This run uses the ASAP7 PDK with modified .lib files. The gates' delay, capacitance and power values were changed, so the results differ from those of the original ASAP7. The other PDK files (.lef, .gds, wire RC) are unchanged.

## src/rtl/reg_bus_arbiter.sv

```systemverilog
// reg_bus_arbiter: round-robin sharing of one register port between N_REQ requesters.
// Ports:
//   ipClk, ipReset           clock (rising edge), asynchronous active-low reset
//   ipReqValid/Write         per-requester request and direction (1 = write)
//   ipReqAddress/WrData      packed per-requester address and write data
//   opReqReady               one-cycle accept pulse to the granted requester
//   opRspValid, opRspData    one-cycle read-response pulse and shared read data
//   opAddress/WrData/WrEnable  drive the Registers block
//   ipRdData                 registered read data from the Registers block
//   opBusy                   high whenever a transaction is in flight
module reg_bus_arbiter #(
    parameter int N_REQ  = 2,
    parameter int ADDR_W = 8,
    parameter int DATA_W = 32
) (
    input  logic                     ipClk,
    input  logic                     ipReset,
    input  logic [N_REQ-1:0]         ipReqValid,
    input  logic [N_REQ-1:0]         ipReqWrite,
    input  logic [N_REQ*ADDR_W-1:0]  ipReqAddress,
    input  logic [N_REQ*DATA_W-1:0]  ipReqWrData,
    output logic [N_REQ-1:0]         opReqReady,
    output logic [N_REQ-1:0]         opRspValid,
    output logic [DATA_W-1:0]        opRspData,
    output logic [ADDR_W-1:0]        opAddress,
    output logic [DATA_W-1:0]        opWrData,
    output logic                     opWrEnable,
    input  logic [DATA_W-1:0]        ipRdData,
    output logic                     opBusy
);
    localparam int PW = (N_REQ > 1) ? $clog2(N_REQ) : 1;

    typedef enum logic [1:0] {IDLE, ISSUE, WAIT} state_t;

    state_t              state_q;
    logic [PW-1:0]       ptr_q, gnt_q, gnt_d, ptr_d, idx;
    logic                wr_q, busy_q, we_q, hit;
    logic [N_REQ-1:0]    ready_q, rspv_q;
    logic [DATA_W-1:0]   rsp_q, wd_q;
    logic [ADDR_W-1:0]   addr_q;

    // First valid requester at or above the pointer, wrapping to 0.
    always_comb begin
        gnt_d = ptr_q;
        hit   = 1'b0;
        idx   = '0;
        for (int k = 0; k < N_REQ; k++) begin
            idx = PW'((int'(ptr_q) + k) % N_REQ);
            if (!hit && ipReqValid[idx]) begin
                gnt_d = idx;
                hit   = 1'b1;
            end
        end
        ptr_d = PW'((int'(gnt_d) + 1) % N_REQ);
    end

    always_ff @(posedge ipClk or negedge ipReset) begin
        if (!ipReset) begin
            state_q <= IDLE;
            ptr_q   <= '0;
            gnt_q   <= '0;
            wr_q    <= 1'b0;
            busy_q  <= 1'b0;
            we_q    <= 1'b0;
            ready_q <= '0;
            rspv_q  <= '0;
            rsp_q   <= '0;
            wd_q    <= '0;
            addr_q  <= '0;
        end else begin
            ready_q <= '0;
            rspv_q  <= '0;
            we_q    <= 1'b0;
            case (state_q)
                IDLE: if (|ipReqValid) begin
                    ready_q[gnt_d] <= 1'b1;
                    addr_q  <= ipReqAddress[int'(gnt_d)*ADDR_W +: ADDR_W];
                    wd_q    <= ipReqWrData[int'(gnt_d)*DATA_W +: DATA_W];
                    we_q    <= ipReqWrite[gnt_d];
                    wr_q    <= ipReqWrite[gnt_d];
                    gnt_q   <= gnt_d;
                    ptr_q   <= ptr_d;
                    busy_q  <= 1'b1;
                    state_q <= ISSUE;
                end
                ISSUE: begin
                    busy_q  <= !wr_q;
                    state_q <= wr_q ? IDLE : WAIT;
                end
                WAIT: begin
                    rsp_q         <= ipRdData;
                    rspv_q[gnt_q] <= 1'b1;
                    busy_q        <= 1'b0;
                    state_q       <= IDLE;
                end
                default: begin
                    busy_q  <= 1'b0;
                    state_q <= IDLE;
                end
            endcase
        end
    end

    assign opReqReady = ready_q;
    assign opRspValid = rspv_q;
    assign opRspData  = rsp_q;
    assign opAddress  = addr_q;
    assign opWrData   = wd_q;
    assign opWrEnable = we_q;
    assign opBusy     = busy_q;
endmodule
```

## config.mk

```make
export PLATFORM = asap7
export DESIGN_NAME = reg_bus_arbiter
export DESIGN_NICKNAME = d
export VERILOG_FILES = /design/src/rtl/reg_bus_arbiter.sv
export SDC_FILE = /design/constraint.sdc
export NUM_CORES = 1
export LEC_CHECK = 0
export BUFFER_PORTS_ARGS = -buffer_cell BUFx2_ASAP7_75t_R
export CAP_MARGIN = 20
export CORE_AREA = 1 1 12.2 12.4
export CORNER = WC
export DETAILED_ROUTE_END_ITERATION = 10
export DIE_AREA = 0 0 13.2 13.4
export PLACE_DENSITY = 0.77
export SLEW_MARGIN = 20
export SYNTH_ARGS = -nofsm -noshare
export SYNTH_HDL_FRONTEND = slang
export SYNTH_SLANG_ARGS = --single-unit
export WC_NLDM_LIB_FILES = /design/modified/asap7sc7p5t_AO_RVT_SS_nldm_211120.lib /design/modified/asap7sc7p5t_INVBUF_RVT_SS_nldm_220122.lib /design/modified/asap7sc7p5t_OA_RVT_SS_nldm_211120.lib /design/modified/asap7sc7p5t_SIMPLE_RVT_SS_nldm_211120.lib /design/modified/asap7sc7p5t_SEQ_RVT_SS_nldm_220123.lib
```

## constraint.sdc

```tcl
# times in ps, capacitances in fF
create_clock -name ipClk -period 305 [get_ports ipClk]
set_input_delay 15.25 -clock ipClk [delete_from_list [all_inputs] [get_ports ipClk]]
set_output_delay 15.25 -clock ipClk [all_outputs]
set_load 2 [all_outputs]
```

## asap7_excerpts/config.mk

```make
# Excerpt of asap7/config.mk
# The design's config.mk overrides what is set with ?=.
export DONT_USE_CELLS          = *x1p*_ASAP7* *xp*_ASAP7*
export DONT_USE_CELLS          += SDF* ICG*
export MIN_ROUTING_LAYER       ?= M2
export MIN_CLK_ROUTING_LAYER   ?= M4
export MAX_ROUTING_LAYER       ?= M7
```

## asap7_excerpts/tech.lef

```lef
# Excerpt of asap7/lef/asap7_tech_1x_201209.lef
LAYER M2
  TYPE ROUTING ;
  DIRECTION HORIZONTAL ;
  WIDTH 0.018 ;
  PITCH 0.045 0.036 ;
END M2
LAYER M3
  TYPE ROUTING ;
  DIRECTION VERTICAL ;
  PITCH 0.036 ;
  WIDTH 0.018 ;
END M3
LAYER M4
  TYPE ROUTING ;
  DIRECTION HORIZONTAL ;
  PITCH 0.048 ;
  WIDTH 0.024 ;
END M4
LAYER M5
  TYPE ROUTING ;
  DIRECTION VERTICAL ;
  PITCH 0.048 ;
  WIDTH 0.024 ;
END M5
LAYER M6
  TYPE ROUTING ;
  DIRECTION HORIZONTAL ;
  PITCH 0.064 ;
  WIDTH 0.032 ;
END M6
LAYER M7
  TYPE ROUTING ;
  DIRECTION VERTICAL ;
  PITCH 0.064 ;
  WIDTH 0.032 ;
  TYPE ROUTING ;
  DIRECTION VERTICAL ;
END M7
# Excerpt of asap7/lef/asap7sc7p5t_28_R_1x_220121a.lef
SITE asap7sc7p5t
  CLASS CORE ;
  SIZE 0.054 BY 0.270 ;
END asap7sc7p5t
```

## asap7_excerpts/setRC.tcl

```tcl
# Excerpt of asap7/setRC.tcl
# kohm/um and fF/um, for estimates until the routed wires are extracted.
set_layer_rc -layer M2 -resistance 4.62311E-02 -capacitance 1.84542E-01
set_layer_rc -layer M3 -resistance 3.63251E-02 -capacitance 1.53955E-01
set_layer_rc -layer M4 -resistance 2.03083E-02 -capacitance 1.89434E-01
set_layer_rc -layer M5 -resistance 1.93005E-02 -capacitance 1.71593E-01
set_layer_rc -layer M6 -resistance 1.18619E-02 -capacitance 1.76146E-01
set_layer_rc -layer M7 -resistance 1.25311E-02 -capacitance 1.47030E-01
set_wire_rc -signal -resistance 3.23151E-02 -capacitance 1.73323E-01
set_wire_rc -clock -resistance 5.13971E-02 -capacitance 1.44549E-01
```

## asap7_excerpts/modified/cells.lib

```liberty
/* modified .lib (not the original values) */
/* An excerpt, not the whole library; the values are the modified ones that the flow read. It holds,
   for a selection of cell families, the type with the most instances after synthesis of run 1. Some
   cells of the worst setup path after layout of run 1 are included. Delay tables are given for some
   arcs of that path, cut to the rows and columns near its slews and loads. Of an arc's conditions,
   only those that set its delay on the path are kept. Further tables are examples, with their first
   few index points only. Units and nominal conditions, the same in each file, are given once. Other
   cells, attributes and tables are omitted. */
/* /design/modified/asap7sc7p5t_AO_RVT_SS_nldm_211120.lib (modified) */
library (asap7sc7p5t_AO_RVT_SS_nldm_211120) {
  delay_model : table_lookup;
  capacitive_load_unit (1,ff);
  leakage_power_unit : "1pW";
  time_unit : "1ps";
  voltage_unit : "1V";
  input_threshold_pct_fall : 50;
  input_threshold_pct_rise : 50;
  nom_voltage : 0.63;
  output_threshold_pct_fall : 50;
  output_threshold_pct_rise : 50;
  slew_lower_threshold_pct_fall : 10;
  slew_lower_threshold_pct_rise : 10;
  slew_upper_threshold_pct_fall : 90;
  slew_upper_threshold_pct_rise : 90;
  lu_table_template (delay_template_7x7_x1) {
    variable_1 : input_net_transition;
    variable_2 : total_output_net_capacitance;
  }
  power_lut_template (power_template_7x7_x1) {
    variable_1 : input_transition_time;
    variable_2 : total_output_net_capacitance;
  }
  cell (AO21x1_ASAP7_75t_R) {
    area : 0.08748;
    leakage_power () {
      value : 1372.19;
    }
    pin (Y) {
      direction : output;
      function : "(A1 * A2) + (B)";
      internal_power () {
        related_pin : "B";
        when : "(!A1 * !A2)";
        rise_power (power_template_7x7_x1) {
          index_1 ("5, 10, 20");
          index_2 ("0.72, 1.44");
          values ( \
            "0.128805, 0.133031", \
            "0.125074, 0.129463", \
            "0.118214, 0.122097" \
          );
        }
      }
    }
    pin (A1) {
      direction : input;
      capacitance : 0.478491;
    }
    pin (A2) {
      direction : input;
      capacitance : 0.491274;
    }
    pin (B) {
      direction : input;
      capacitance : 0.492101;
    }
  }
  cell (AO222x2_ASAP7_75t_R) {
    area : 0.17496;
    pin (Y) {
      direction : output;
      function : "(A1 * A2) + (B1 * B2) + (C1 * C2)";
      timing () {
        related_pin : "A2";
        timing_sense : positive_unate;
        timing_type : combinational;
        when : "(A1 * B1 * !B2 * !C1 * !C2)";
        cell_rise (delay_template_7x7_x1) {
          index_1 ("80, 160");
          index_2 ("1.44, 2.88, 5.76");
          values ( \
            "44.7078, 49.7484, 58.2943", \
            "55.6534, 61.0192, 69.718" \
          );
        }
      }
    }
    pin (A1) {
      direction : input;
      capacitance : 0.470462;
    }
    pin (A2) {
      direction : input;
      capacitance : 0.442719;
    }
    pin (B1) {
      direction : input;
      capacitance : 0.467605;
    }
    pin (B2) {
      direction : input;
      capacitance : 0.428025;
    }
    pin (C1) {
      direction : input;
      capacitance : 0.509126;
    }
    pin (C2) {
      direction : input;
      capacitance : 0.468793;
    }
  }
}
/* /design/modified/asap7sc7p5t_INVBUF_RVT_SS_nldm_220122.lib (modified) */
library (asap7sc7p5t_INVBUF_RVT_SS_nldm_211120) {
  lu_table_template (delay_template_7x7_x1) {
    variable_1 : input_net_transition;
    variable_2 : total_output_net_capacitance;
  }
  power_lut_template (power_template_7x7_x1) {
    variable_1 : input_transition_time;
    variable_2 : total_output_net_capacitance;
  }
  cell (BUFx2_ASAP7_75t_R) {
    area : 0.0729;
    leakage_power () {
      value : 1603.02;
    }
    pin (Y) {
      direction : output;
      function : "A";
      timing () {
        related_pin : "A";
        timing_sense : positive_unate;
        timing_type : combinational;
        cell_rise (delay_template_7x7_x1) {
          index_1 ("40, 80, 160");
          index_2 ("11.52, 23.04, 46.08");
          values ( \
            "69.5778, 106.218, 179.301", \
            "80.0704, 116.59, 189.667", \
            "94.4826, 130.995, 203.934" \
          );
        }
      }
    }
    pin (A) {
      direction : input;
      capacitance : 0.562215;
    }
  }
  cell (INVx1_ASAP7_75t_R) {
    area : 0.04374;
    leakage_power () {
      value : 403.08;
    }
    pin (Y) {
      direction : output;
      function : "!A";
      timing () {
        related_pin : "A";
        timing_sense : negative_unate;
        timing_type : combinational;
        cell_rise (delay_template_7x7_x1) {
          index_1 ("5, 10");
          index_2 ("0.72, 1.44");
          values ( \
            "10.1348, 14.9158", \
            "11.9396, 16.7536" \
          );
        }
      }
      internal_power () {
        related_pin : "A";
        rise_power (power_template_7x7_x1) {
          index_1 ("5, 10");
          index_2 ("0.72, 1.44");
          values ( \
            "0.0997135, 0.101253", \
            "0.0968631, 0.0990572" \
          );
        }
      }
    }
    pin (A) {
      direction : input;
      capacitance : 0.584554;
    }
  }
}
/* /design/modified/asap7sc7p5t_OA_RVT_SS_nldm_211120.lib (modified) */
library (asap7sc7p5t_OA_RVT_SS_nldm_211120) {
  lu_table_template (delay_template_7x7_x1) {
    variable_1 : input_net_transition;
    variable_2 : total_output_net_capacitance;
  }
  cell (OA211x2_ASAP7_75t_R) {
    area : 0.11664;
    leakage_power () {
      value : 1346.83;
    }
    pin (Y) {
      direction : output;
      function : "(A1 * B * C) + (A2 * B * C)";
    }
    pin (A1) {
      direction : input;
      capacitance : 0.407266;
    }
    pin (A2) {
      direction : input;
      capacitance : 0.433263;
    }
    pin (B) {
      direction : input;
      capacitance : 0.328448;
    }
    pin (C) {
      direction : input;
      capacitance : 0.33764;
    }
  }
  cell (OAI21x1_ASAP7_75t_R) {
    area : 0.11664;
    pin (Y) {
      direction : output;
      function : "(!A1 * !A2) + (!B)";
      timing () {
        related_pin : "B";
        timing_sense : negative_unate;
        timing_type : combinational;
        when : "(!A1 * A2)";
        cell_rise (delay_template_7x7_x1) {
          index_1 ("10, 20, 40");
          index_2 ("5.76, 11.52");
          values ( \
            "23.4695, 39.8368", \
            "26.6993, 43.045", \
            "33.255, 49.7419" \
          );
        }
      }
    }
    pin (A1) {
      direction : input;
      capacitance : 0.925416;
    }
    pin (A2) {
      direction : input;
      capacitance : 0.78693;
    }
    pin (B) {
      direction : input;
      capacitance : 1.0508;
    }
  }
}
/* /design/modified/asap7sc7p5t_SIMPLE_RVT_SS_nldm_211120.lib (modified) */
library (asap7sc7p5t_SIMPLE_RVT_SS_nldm_211120) {
  lu_table_template (delay_template_7x7_x1) {
    variable_1 : input_net_transition;
    variable_2 : total_output_net_capacitance;
  }
  cell (AND2x4_ASAP7_75t_R) {
    area : 0.1458;
    pin (Y) {
      direction : output;
      function : "(A * B)";
      timing () {
        related_pin : "A";
        timing_sense : positive_unate;
        timing_type : combinational;
        cell_fall (delay_template_7x7_x1) {
          index_1 ("40, 80, 160");
          index_2 ("2.88, 5.76");
          values ( \
            "39.1077, 43.4999", \
            "50.287, 54.9217", \
            "65.2739, 70.385" \
          );
        }
      }
    }
    pin (A) {
      direction : input;
      capacitance : 0.924229;
    }
    pin (B) {
      direction : input;
      capacitance : 0.887427;
    }
  }
  cell (AND3x1_ASAP7_75t_R) {
    area : 0.08748;
    leakage_power () {
      value : 799.134;
    }
    pin (Y) {
      direction : output;
      function : "(A * B * C)";
    }
    pin (A) {
      direction : input;
      capacitance : 0.532208;
    }
    pin (B) {
      direction : input;
      capacitance : 0.495799;
    }
    pin (C) {
      direction : input;
      capacitance : 0.495033;
    }
  }
  cell (MAJx2_ASAP7_75t_R) {
    area : 0.13122;
    leakage_power () {
      value : 2771.37;
    }
    pin (Y) {
      direction : output;
      function : "(A * B) + (A * C) + (B * C)";
      timing () {
        related_pin : "A";
        timing_sense : positive_unate;
        timing_type : combinational;
        cell_rise (delay_template_7x7_x1) {
          index_1 ("5, 10");
          index_2 ("1.44, 2.88, 5.76");
          values ( \
            "32.3442, 38.3515, 48.7544", \
            "33.9001, 39.8907, 50.3062" \
          );
        }
      }
    }
    pin (A) {
      direction : input;
      capacitance : 0.617027;
    }
    pin (B) {
      direction : input;
      capacitance : 1.16132;
    }
    pin (C) {
      direction : input;
      capacitance : 0.979709;
    }
  }
  cell (NAND2x1_ASAP7_75t_R) {
    area : 0.08748;
    leakage_power () {
      value : 530.348;
    }
    pin (Y) {
      direction : output;
      function : "(!A) + (!B)";
      timing () {
        related_pin : "A";
        timing_sense : negative_unate;
        timing_type : combinational;
        cell_rise (delay_template_7x7_x1) {
          index_1 ("5, 10, 20");
          index_2 ("0.72, 1.44");
          values ( \
            "9.96349, 13.1228", \
            "11.0579, 14.2443", \
            "13.4127, 16.5797" \
          );
        }
      }
    }
    pin (A) {
      direction : input;
      capacitance : 1.00814;
    }
    pin (B) {
      direction : input;
      capacitance : 1.00764;
    }
  }
  cell (NOR2x1_ASAP7_75t_R) {
    area : 0.08748;
    leakage_power () {
      value : 797.993;
    }
    pin (Y) {
      direction : output;
      function : "(!A * !B)";
      timing () {
        related_pin : "A";
        timing_sense : negative_unate;
        timing_type : combinational;
        cell_rise (delay_template_7x7_x1) {
          index_1 ("5, 10");
          index_2 ("0.72, 1.44, 2.88");
          values ( \
            "9.90074, 13.2023, 19.7334", \
            "11.0595, 14.3856, 20.9435" \
          );
        }
      }
    }
    pin (A) {
      direction : input;
      capacitance : 0.949607;
    }
    pin (B) {
      direction : input;
      capacitance : 0.965211;
    }
  }
  cell (OR3x1_ASAP7_75t_R) {
    area : 0.08748;
    leakage_power () {
      value : 588.853;
    }
    pin (Y) {
      direction : output;
      function : "(A) + (B) + (C)";
      timing () {
        related_pin : "A";
        timing_sense : positive_unate;
        timing_type : combinational;
        cell_rise (delay_template_7x7_x1) {
          index_1 ("5, 10");
          index_2 ("0.72, 1.44, 2.88");
          values ( \
            "13.4756, 16.8894, 23.431", \
            "14.6972, 18.1278, 24.7003" \
          );
        }
      }
    }
    pin (A) {
      direction : input;
      capacitance : 0.472294;
    }
    pin (B) {
      direction : input;
      capacitance : 0.439377;
    }
    pin (C) {
      direction : input;
      capacitance : 0.439825;
    }
  }
  cell (TIEHIx1_ASAP7_75t_R) {
    area : 0.04374;
    leakage_power () {
      value : 0.722253;
    }
    pin (H) {
      direction : output;
      function : "1";
    }
  }
}
/* /design/modified/asap7sc7p5t_SEQ_RVT_SS_nldm_220123.lib (modified) */
library (asap7sc7p5t_SEQ_RVT_SS_nldm_220123) {
  lu_table_template (delay_template_7x7) {
    variable_1 : input_net_transition;
    variable_2 : total_output_net_capacitance;
  }
  power_lut_template (passive_power_template_7x1) {
    variable_1 : input_transition_time;
  }
  cell (DFFASRHQNx1_ASAP7_75t_R) {
    area : 0.37908;
    leakage_power () {
      value : 2482.72;
    }
    pin (QN) {
      direction : output;
      function : "IQN";
      timing () {
        related_pin : "CLK";
        timing_sense : non_unate;
        timing_type : rising_edge;
        cell_fall (delay_template_7x7) {
          index_1 ("20, 40, 80");
          index_2 ("0.72, 1.44, 2.88, 5.76");
          values ( \
            "58.3977, 64.7562, 74.4144, 88.385", \
            "63.0933, 69.4511, 79.116, 93.077", \
            "70.584, 76.9665, 86.632, 100.607" \
          );
        }
      }
    }
    pin (CLK) {
      direction : input;
      capacitance : 0.499079;
      internal_power () {
        when : "(!D * !RESETN * !SETN * !QN)";
        rise_power (passive_power_template_7x1) {
          index_1 ("5, 10, 20");
          values ( \
            "0.329015, 0.326579, 0.322719" \
          );
        }
      }
    }
    pin (D) {
      direction : input;
      capacitance : 0.606983;
    }
    pin (RESETN) {
      direction : input;
      capacitance : 0.809629;
    }
    pin (SETN) {
      direction : input;
      capacitance : 1.18037;
    }
    ff (IQN,IQNN) {
      clear : "!SETN";
      clocked_on : "CLK";
      next_state : "!D";
      preset : "!RESETN";
    }
  }
}
```

The following results are with the modified .lib, not the original.
### After elaboration in Yosys (flattened, before gate mapping)

Index checks and enable logic that the tools add are counted.

| word-level totals | value |
|---|---|
| bits in registers | 83 |
| input port bits | 118 |
| word-level logic and storage cells | 54 |

| operators by class | value |
|---|---|
| multiplexer cells | 22 |
| add/sub/neg operators | 2 |
| magnitude comparators | 6 |
| reductions and logical operators | 8 |
| eq/ne operators | 3 |
| shift-type cells | 2 |

Operators with widths:

| kind | number |
|---|---|
| $shiftx A64 B7 Y32 | 1 |
| $shiftx A16 B5 Y8 | 1 |
| $mux W1 | 13 |
| $mux W2 | 5 |
| $lt A1 B2 Y1 const B | 4 |
| $pmux W2 S2 | 1 |
| $logic_and A1 B1 Y1 | 3 |
| $add A1 B1 Y1 const B | 2 |
| $demux W1 S1 | 2 |
| $eq A2 B1 Y1 const B | 1 |
| $eq A2 B2 Y1 const B | 1 |
| $ge A1 B1 Y1 const B | 2 |
| $logic_not A1 Y1 | 2 |
| $logic_not A2 Y1 | 1 |
| $ne A2 B2 Y1 const B | 1 |
| $pmux W1 S2 | 1 |
| $reduce_and A2 Y1 | 1 |
| $reduce_or A2 Y1 | 1 |

### Depth between registers and ports, before layout

Gate-level depths: netlist of run 1.

| depth | value |
|---|---|
| word-level depth | 12 |
| depth in mapped cells | 7 |

### Worst setup path before layout of run 1

OpenSTA, ideal clock, no wires.

| timing path | value |
|---|---|
| kind | reg-to-reg |
| start point | reg state_q[0] |
| end point | reg wd_q[10] (netlist: opWrData[10]) |
| stages on the path, launching flop included | 8 |
| slack | 1.1 ps |
| required time | 296.3 ps |
| data arrival time | 295.2 ps |
| period minus slack after synthesis | 303.9 ps |
| cells stage by stage | DFFASRHQNx1 > BUFx6f > AND2x4 > OAI21x1 > INVx3 > AND2x4 > BUFx3 > AO222x2 |

| between the ends | value |
|---|---|
| longest elaborated chain between the ends | 2 |

Ends and longest elaborated chain:

| item | line | text |
|---|---|---|
| from (decl) | 35 | `state_t state_q;` |
| from (signal assigned) | 88 | `state_q <= wr_q ? IDLE : WAIT;` |
| $logic_not A2 Y1 | 74 | `case (state_q)` |
| $reduce_and A2 Y1 (no source line) | -- |  |
| to (signal assigned) | 78 | `wd_q <= ipReqWrData[int'(gnt_d)*DATA_W +: DATA_W];` |
| to (decl) | 39 | `logic [DATA_W-1:0] rsp_q, wd_q;` |

No other way between the ends.
A chain may end at the register's enable or synchronous reset.

### Final worst setup path of run 1

| timing path | value |
|---|---|
| start point | reg state_q[1] |
| end point | reg wd_q[26] (netlist: opWrData[26]) |

Same word-level chain as after synthesis.

### The excerpt's cells in the synthesized netlist of run 1

Instances and area:

| cell | number | area (µm²) |
|---|---|---|
| INVx1 | 84 | 3.674 |
| DFFASRHQNx1 | 83 | 31.464 |
| AO21x1 | 34 | 2.974 |
| AO222x2 | 33 | 5.774 |
| AND3x1 | 33 | 2.887 |
| BUFx2 | 26 | 1.895 |
| OR3x1 | 14 | 1.225 |
| OA211x2 | 9 | 1.050 |
| AND2x4 | 2 | 0.292 |
| MAJx2 | 2 | 0.262 |
| OAI21x1 | 1 | 0.117 |
| NAND2x1 | 1 | 0.087 |
| NOR2x1 | 1 | 0.087 |
| TIEHIx1 | 1 | 0.044 |
| other types (7) | 10 | 1.064 |
| all cells | 334 | 52.896 |

### Slew, load and delay along the final worst setup path of run 1

Loads are pin plus wire capacitance. Wire resistance can move a delay away from a plain table lookup.

| start of the path | value |
|---|---|
| kind | reg-to-reg |
| launch clock arrival | 92.5 ps |

Arc by arc:

| cell | arc | edges | wire delay to the input (ps) | input transition (ps) | fanout | output load (fF) | cell delay (ps) | output arrival (ps) |
|---|---|---|---|---|---|---|---|---|
| DFFASRHQNx1 | CLK -> QN | rise -> fall | 0.0 | 38.1 | 4 | 2.73 | 77.6 | 170.1 |
| AND2x4 | A -> Y | fall -> fall | 0.2 | 40.1 | 2 | 1.55 | 37.1 | 207.3 |
| OAI21x1 | B -> Y | fall -> rise | 0.1 | 11.4 | 9 | 6.31 | 25.3 | 232.7 |
| BUFx2 | A -> Y | rise -> rise | 0.2 | 90.5 | 20 | 13.42 | 84.7 | 317.6 |
| AO222x2 | A2 -> Y | rise -> rise | 6.9 | 109.3 | 1 | 0.63 | 45.8 | 370.4 |

| at the end point | value |
|---|---|
| data arrival time | 370.4 ps |
| required time | 375.6 ps |
| slack | 5.2 ps |

The following results are with the modified .lib, not the original.
==> impl_metrics.toml, run 1 <==
[synth]
synth_cells = 334
synthArstFlopShare_pct = 100
synthFlopType = "DFFASRHQNx1"
yosys-top-cells-area = "DFFASRHQNx1 59%, AO222x2 11%, INVx1 6.9%"
yosysTopAreaCell = "DFFASRHQNx1"
postSynthAreaPerCell_um2 = 0.158
synth.most_common_cell = "INVx1"
yosysWarnings = 1
ys_ff_latch = 83
synth_area_um2 = 52.9
synth_top_area_share_pct = 59.5
ys_seq_area_share_pct = 59.5
netlist_top_cells_count = "84 x INVx1, 83 x DFFASRHQNx1, 34 x AO21x1"
synth.distinct_cells = 21

[global_route]
grt_overflow_total = 0
grt_use_m3_pct = 20.8
grt_busiest_layer = "M2"
grtUsageTotal_pct = 10.5
grtUsagem4_pct = 4.23
grt_use_m2_pct = 21.9
grt_max_degree = 37
grt_pass1_vias = 5028
grt_pass1_wl_um = 2400

[drt]
via_per_inst = 6.12
detail_route.first_pass.iterations = 4
wire_per_inst_um = 1.90
dr_total_vias = 5569
drt_iter0_drc = 141
drc = 0
ant_nets = 0
drt-total-wl_um = 1730

[timing]
fin_hold_ws_ps = 6.77
finalSetupViolCount = 0
final.min_clock_period_ps = 300
fin_crit_sh_pct = 98.3
grt_setup_unrepaired = "false"
finalSetupTns_ps = 0
slew_headroom_pct = 58.8
slew_viol_final = 0
final_hold_viol_count = 0
worst_slack_ps = 5.16
max_freq_mhz = 3340
skew_ps = 6.56
max_slew.worst_pin.slew_ps = 132

[floorplanning]
die_width_um = 13.2
die_area_um2 = 177
design.portCount = 196
die_h_um = 13.4
initial_utilization_pct = 43.0
coreArea_um2 = 123
core.rowCount = 41

[clock_network]
cts_tree = "built"
h-tree-depth = 3
cts_buffer_depth = 2
cts.sink_count = 83
clock_latency_ps = 92
root_buffer = "BUFx4"
cts_made_buffers = 9
cts_setup_buffers = 0
clk_pin_slew_ps = 38

[worst_setup_path]
critical_path_required_ps = 376
reg2reg_from = "state_q[1]"
crit_arrival_ps = 370
regToRegSetupSlack_ps = 5
worstReg2RegEnd = "opWrData[26]"
startpoint_type = "register"
end_kind = "register"
cp_max_fo = 20
path_class = "reg2reg"
reg2reg_depth = 4

[worst_hold_path]
hold_path_end = "opWrEnable"
hold_depth = 4
worstHoldStart = "ipReqWrite[1]"
hp-class = "in2reg"

[placement]
gp_congestion = 0.555
dpl_cell_area_um2 = 72.0
hpwlAfterDp_um = 1040
io_buffers = 195
preCtsSetupSlack_ps = 17.2

[power]
ir_drop_mv = 12.2
p_per_area_nw_per_um2 = 19200
power_leakage_nw = 654

[final_layout]
diodes = 0
drive_above_1_share_pct = 59.3
n_fill_cell = 467
fin_area_um2 = 89.8
regArea_um2 = 31.5
layout.nets = 943
area_growth_syn_to_layout_pct = 69.7
multiInputGateArea_um2 = 15.2
utilization_pct = 72.9

[status]
status = "finished clean"

[run]
cap_violations = 0
area by class of cell:
| class | instances | area share [%] |
|---|---|---|
| repair buffers | 429 | 35.5 |
| inverters | 85 | 4.17 |
| multi-input cells | 134 | 17.0 |
| clock buffers | 12 | 1.41 |
| tie cells | 83 | 4.04 |
| well taps | 82 | 2.66 |
| clock inverters | 2 | 0.179 |
| flip-flops and latches | 83 | 35.1 |
through the flow:
stage               cells  power, mW
floorplan             416       1.29
finish                910       1.73
detailed placement    675       1.49
global route          910       1.77
CTS                   828       1.68
global placement      675       1.48
worst max path at each step:
| stage | from | to | slack (ps) | depth (start not counted) |
|---|---|---|---|---|
| 2_1_floorplan | state_q[0] | opWrData[10] | 1 | 7 |
| 3_3_place_gp | state_q[1] | opWrData[25] | 21 | 4 |
| 3_5_place_dp | state_q[1] | opWrData[27] | 17 | 4 |
| 4_1_cts | state_q[1] | opWrData[27] | 9 | 4 |
| 5_1_grt | state_q[1] | opWrData[26] | 0.5 | 4 |
| 6_report | state_q[1] | opWrData[26] | 5 | 4 |
layer usage:
layer  routed length [um]  share of wire, %
M5                    111               6.4
M4                    270                16
M2                    504                29
M3                    845                49
M7                      0                 0
M6                      0                 0
cells by family (layout without fill, tap and decap cells):
kind of cell,count (synthesis),in the layout,synth area share [%]
simple gates,52,52,8.85
other cells,1,83,0.0827
fa+ha+maj,2,2,0.496
flops,83,83,59.5
buf+inv,116,528,11.7
compound gates,80,80,19.4
critical path, cell delays in order, from the launching register on:
cell and delay [ps]:
DFFASRHQNx1 78, AND2x4 37, OAI21x1 25, BUFx2 85
AO222x2 46
state kept, by name, summed over array words and instances (netlist names), 2 cells and up:
signal	count
opAddress	8
opReqReady	2
opRspData	32
opRspValid	2
opWrData	32
state_q	2
power breakdown:
part           internal [mW]  switching [mW]  total (mW)
clock network         0.0798          0.0870       0.167
registers              0.659          0.0407       0.700
logic                  0.489           0.369       0.858
total                   1.23           0.497        1.73
layout by cell type, fill, tap and decap left out, types with 3 or more instances in the layout:
cell	Yosys	layout
DFFASRHQNx1	83	83
OA211x2	9	9
BUFx4	0	10
BUFx2	26	417
BUFx6f	2	5
AO21x1	34	34
AO222x2	33	33
OR3x1	14	14
BUFx3	3	5
INVx1	84	84
BUFx4f	0	3
AND3x1	33	33
TIEHIx1	1	83
repair_timing:
item / 4_1_cts / 5_1_grt
resized for setup: 0 / 1
endpoints found under the setup margin: 0 / 2
hold endpoints to repair: 107 / 41
hold buffers: 139 / 80
Power figures use the tool's default switching activity.
==> run 2, diff against run 1 <==
--- a/config.mk
+++ b/config.mk
@@ -5,13 +5,14 @@
 export SDC_FILE = /design/constraint.sdc
 export NUM_CORES = 1
 export LEC_CHECK = 0
-export BUFFER_PORTS_ARGS = -buffer_cell BUFx2_ASAP7_75t_R
 export CAP_MARGIN = 20
-export CORE_AREA = 1 1 12.2 12.4
+export CORE_AREA = 1 1 11.4 11.6
 export CORNER = WC
 export DETAILED_ROUTE_END_ITERATION = 10
-export DIE_AREA = 0 0 13.2 13.4
-export PLACE_DENSITY = 0.77
+export DIE_AREA = 0 0 12.4 12.6
+export DONT_BUFFER_PORTS = 1
+export GPL_TIMING_DRIVEN = 0
+export PLACE_DENSITY = 0.69
 export SLEW_MARGIN = 20
 export SYNTH_ARGS = -nofsm -noshare
 export SYNTH_HDL_FRONTEND = slang
==> constraint.sdc (replaced) <==
# times in ps, capacitances in fF
create_clock -name ipClk -period 250 [get_ports ipClk]
set_input_delay 12.5 -clock ipClk [delete_from_list [all_inputs] [get_ports ipClk]]
set_output_delay 12.5 -clock ipClk [all_outputs]
set_load 2 [all_outputs]
The following results are with the modified .lib, not the original.
==> run 2 against run 1 <==
  * The run now ends with hold timing, setup timing unresolved
  * Critical path depth up 2
  * Hold slack worse by 68 ps
  * Power increased by 16%
  * Non-clock buffer count shrank 160
  * Highest routed layer is now M6
  * Count of clock-buffer cells in the layout is 1 higher
  * Cell count decreased by 18%
  * Sequential share of layout area is 5.0 points higher
  * Via count is 10% lower
  * Global-route usage shrank 0.43 points
  * Utilization rose by 1.0 points
  * Critical endpoint is now opWrData[22]
  * Fmax shrank 2.9%
  * Largest power group unchanged
==> impl_metrics.toml, run 2 (synthesis results as in run 1) <==
[final_layout]
regArea_um2 = 31.5
fin_area_um2 = 78.6
drive_above_1_share_pct = 49.9
mostFrequentLayoutCells = "249 x BUFx2, 83 x INVx1, 83 x DFFASRHQNx1, 83 x TIEHIx1, 34 x AO21x1"
area_growth_syn_to_layout_pct = 48.6
layout_commonest_cell = "BUFx2"
utilization_pct = 73.9
n_fill_cell = 433
diodes = 0
multiInputGateArea_um2 = 15.3
layout.nets = 783

[worst_setup_path]
startpoint_type = "register"
cpPeakStageDelay_ps = 83
crit_arrival_ps = 404
crit_cells = 6
path_class = "reg2reg"
cp_num_buf_inv = 2
crit_family = "simple AND/OR/NAND/NOR gates"
slowest_stage = "DFFASRHQNx1"
end_kind = "register"
cp_max_fo = 7
critical_path_required_ps = 345
reg2reg_depth = 6
cp_cell_sequence = "AND2x4 > OAI21x1 > INVx3 > AND2x6 > BUFx6f > AO222x2"

[worst_hold_path]
hold_depth = 2
hp-class = "in2reg"

[power]
total_power_mw = 2.00
p_switching_uw = 595
power_leakage_nw = 539
switching_share_pct = 29.8
p_clk_share_pct = 8.8
pwr-share-seq_pct = 42.7
internal-power_mw = 1.40
power_frac_comb_pct = 48.5
ir_drop_mv = 11.0
p_per_area_nw_per_um2 = 25400

[timing]
worst_slack_ps = -58.8
final.min_clock_period_ps = 309
final_hold_viol_count = 46
skew_ps = 10.7
max_freq_mhz = 3240
fin_crit_sh_pct = 124
max_slew.worst_pin.slew_ps = 205
slew_headroom_pct = 35.8
slew_viol_final = 0
finalSetupViolCount = 74
grt_setup_unrepaired = "true"
fin_hold_ws_ps = -60.7

[drt]
drc = 0
ant_nets = 0
dr_total_vias = 4992
drt-total-wl_um = 1630
detail_route.first_pass.iterations = 4
wire_per_inst_um = 2.19
via_per_inst = 6.70
drt_iter0_drc = 176

[clock_network]
cts_buffer_depth = 2
root_buffer = "BUFx2"
h-tree-depth = 3
cts_tree = "built"
clock_latency_ps = 102
cts.sink_count = 83
clk_pin_slew_ps = 69
cts_made_buffers = 9

[status]
status = "finished with violations"
violations = "hold timing, setup timing"

[global_route]
grtUsageTotal_pct = 10.1
grt_overflow_total = 0
grt_pass1_vias = 4118
grt_max_degree = 84
grt_pass1_wl_um = 2020

[placement]
hpwlAfterDp_um = 898
preCtsSetupSlack_ps = -80.1
io_buffers = 0
gp_congestion = 0.562
dpl_cell_area_um2 = 59.2

[floorplanning]
initial_utilization_pct = 49.7
design.portCount = 196
die_h_um = 12.6
core.rowCount = 38
coreArea_um2 = 106
die_width_um = 12.4
die_area_um2 = 156

[run]
cap_violations = 0
## run 2: cell count changes in the layout (fill, tap and decap cells not counted), sizes merged
cell  previous run  this run
BUF            441       282
## run 2: final timing paths
path | to | from | slack, ps
max reg2reg | opWrData[22] | state_q[1] | -59
max in group asynchronous | opWrData[2] | ipReset | 163
min | opWrData[6] | ipReqWrData[6] | -61
min reg2reg | opRspValid[1] | gnt_q | 55
max | opWrData[22] | state_q[1] | -59
min in group asynchronous | opRspData[27] | ipReset | 10
## run 2: final cells by class
| type | count | share of cell area [%] |
|---|---|---|
| inverter | 85 | 4.80 |
| timing repair buffer | 243 | 23.2 |
| sequential | 83 | 40.0 |
| buffer | 26 | 3.56 |
| multi-input combinational | 134 | 19.4 |
| tie | 83 | 4.62 |
| tap | 76 | 2.82 |
| clock inverter | 2 | 0.204 |
| clock buffer | 13 | 1.32 |
## run 2: timing repair
action	CTS	global route
gates cloned	0	4
hold buffers	103	126
endpoints found under the hold margin	162	79
setup endpoints to repair	78	79
setup buffers	5	5
pin swaps	2	3
## run 2: metrics by stage
| step | setup TNS [ps] | instances |
|---|---|---|
| after floorplan | -1967 | 416 |
| after global placement | -3470 | 492 |
| after detailed placement | -3774 | 492 |
| after CTS | -3893 | 615 |
| after global routing | -4138 | 745 |
| final | -3626 | 745 |
## run 2: per-layer routing
| layer | vias up | GRT usage (%) | routed length [um] |
|---|---|---|---|
| M1 | 1707 | - | - |
| M2 | 2601 | 20.7 | 442 |
| M3 | 545 | 19.2 | 813 |
| M4 | 137 | 5.34 | 264 |
| M5 | 2 | 5.04 | 111 |
| M6 | 0 | 0 | 1 |
| M7 | - | 0 | 0 |
## run 2: power groups by stage
stage,combinational [mW],sequential [mW],clock (mW)
after floorplan,0.740,0.860,0
after global placement,0.810,0.863,0
after detailed placement,0.817,0.866,0
after CTS,0.890,0.850,0.177
after global routing,0.997,0.860,0.186
final,0.967,0.853,0.175
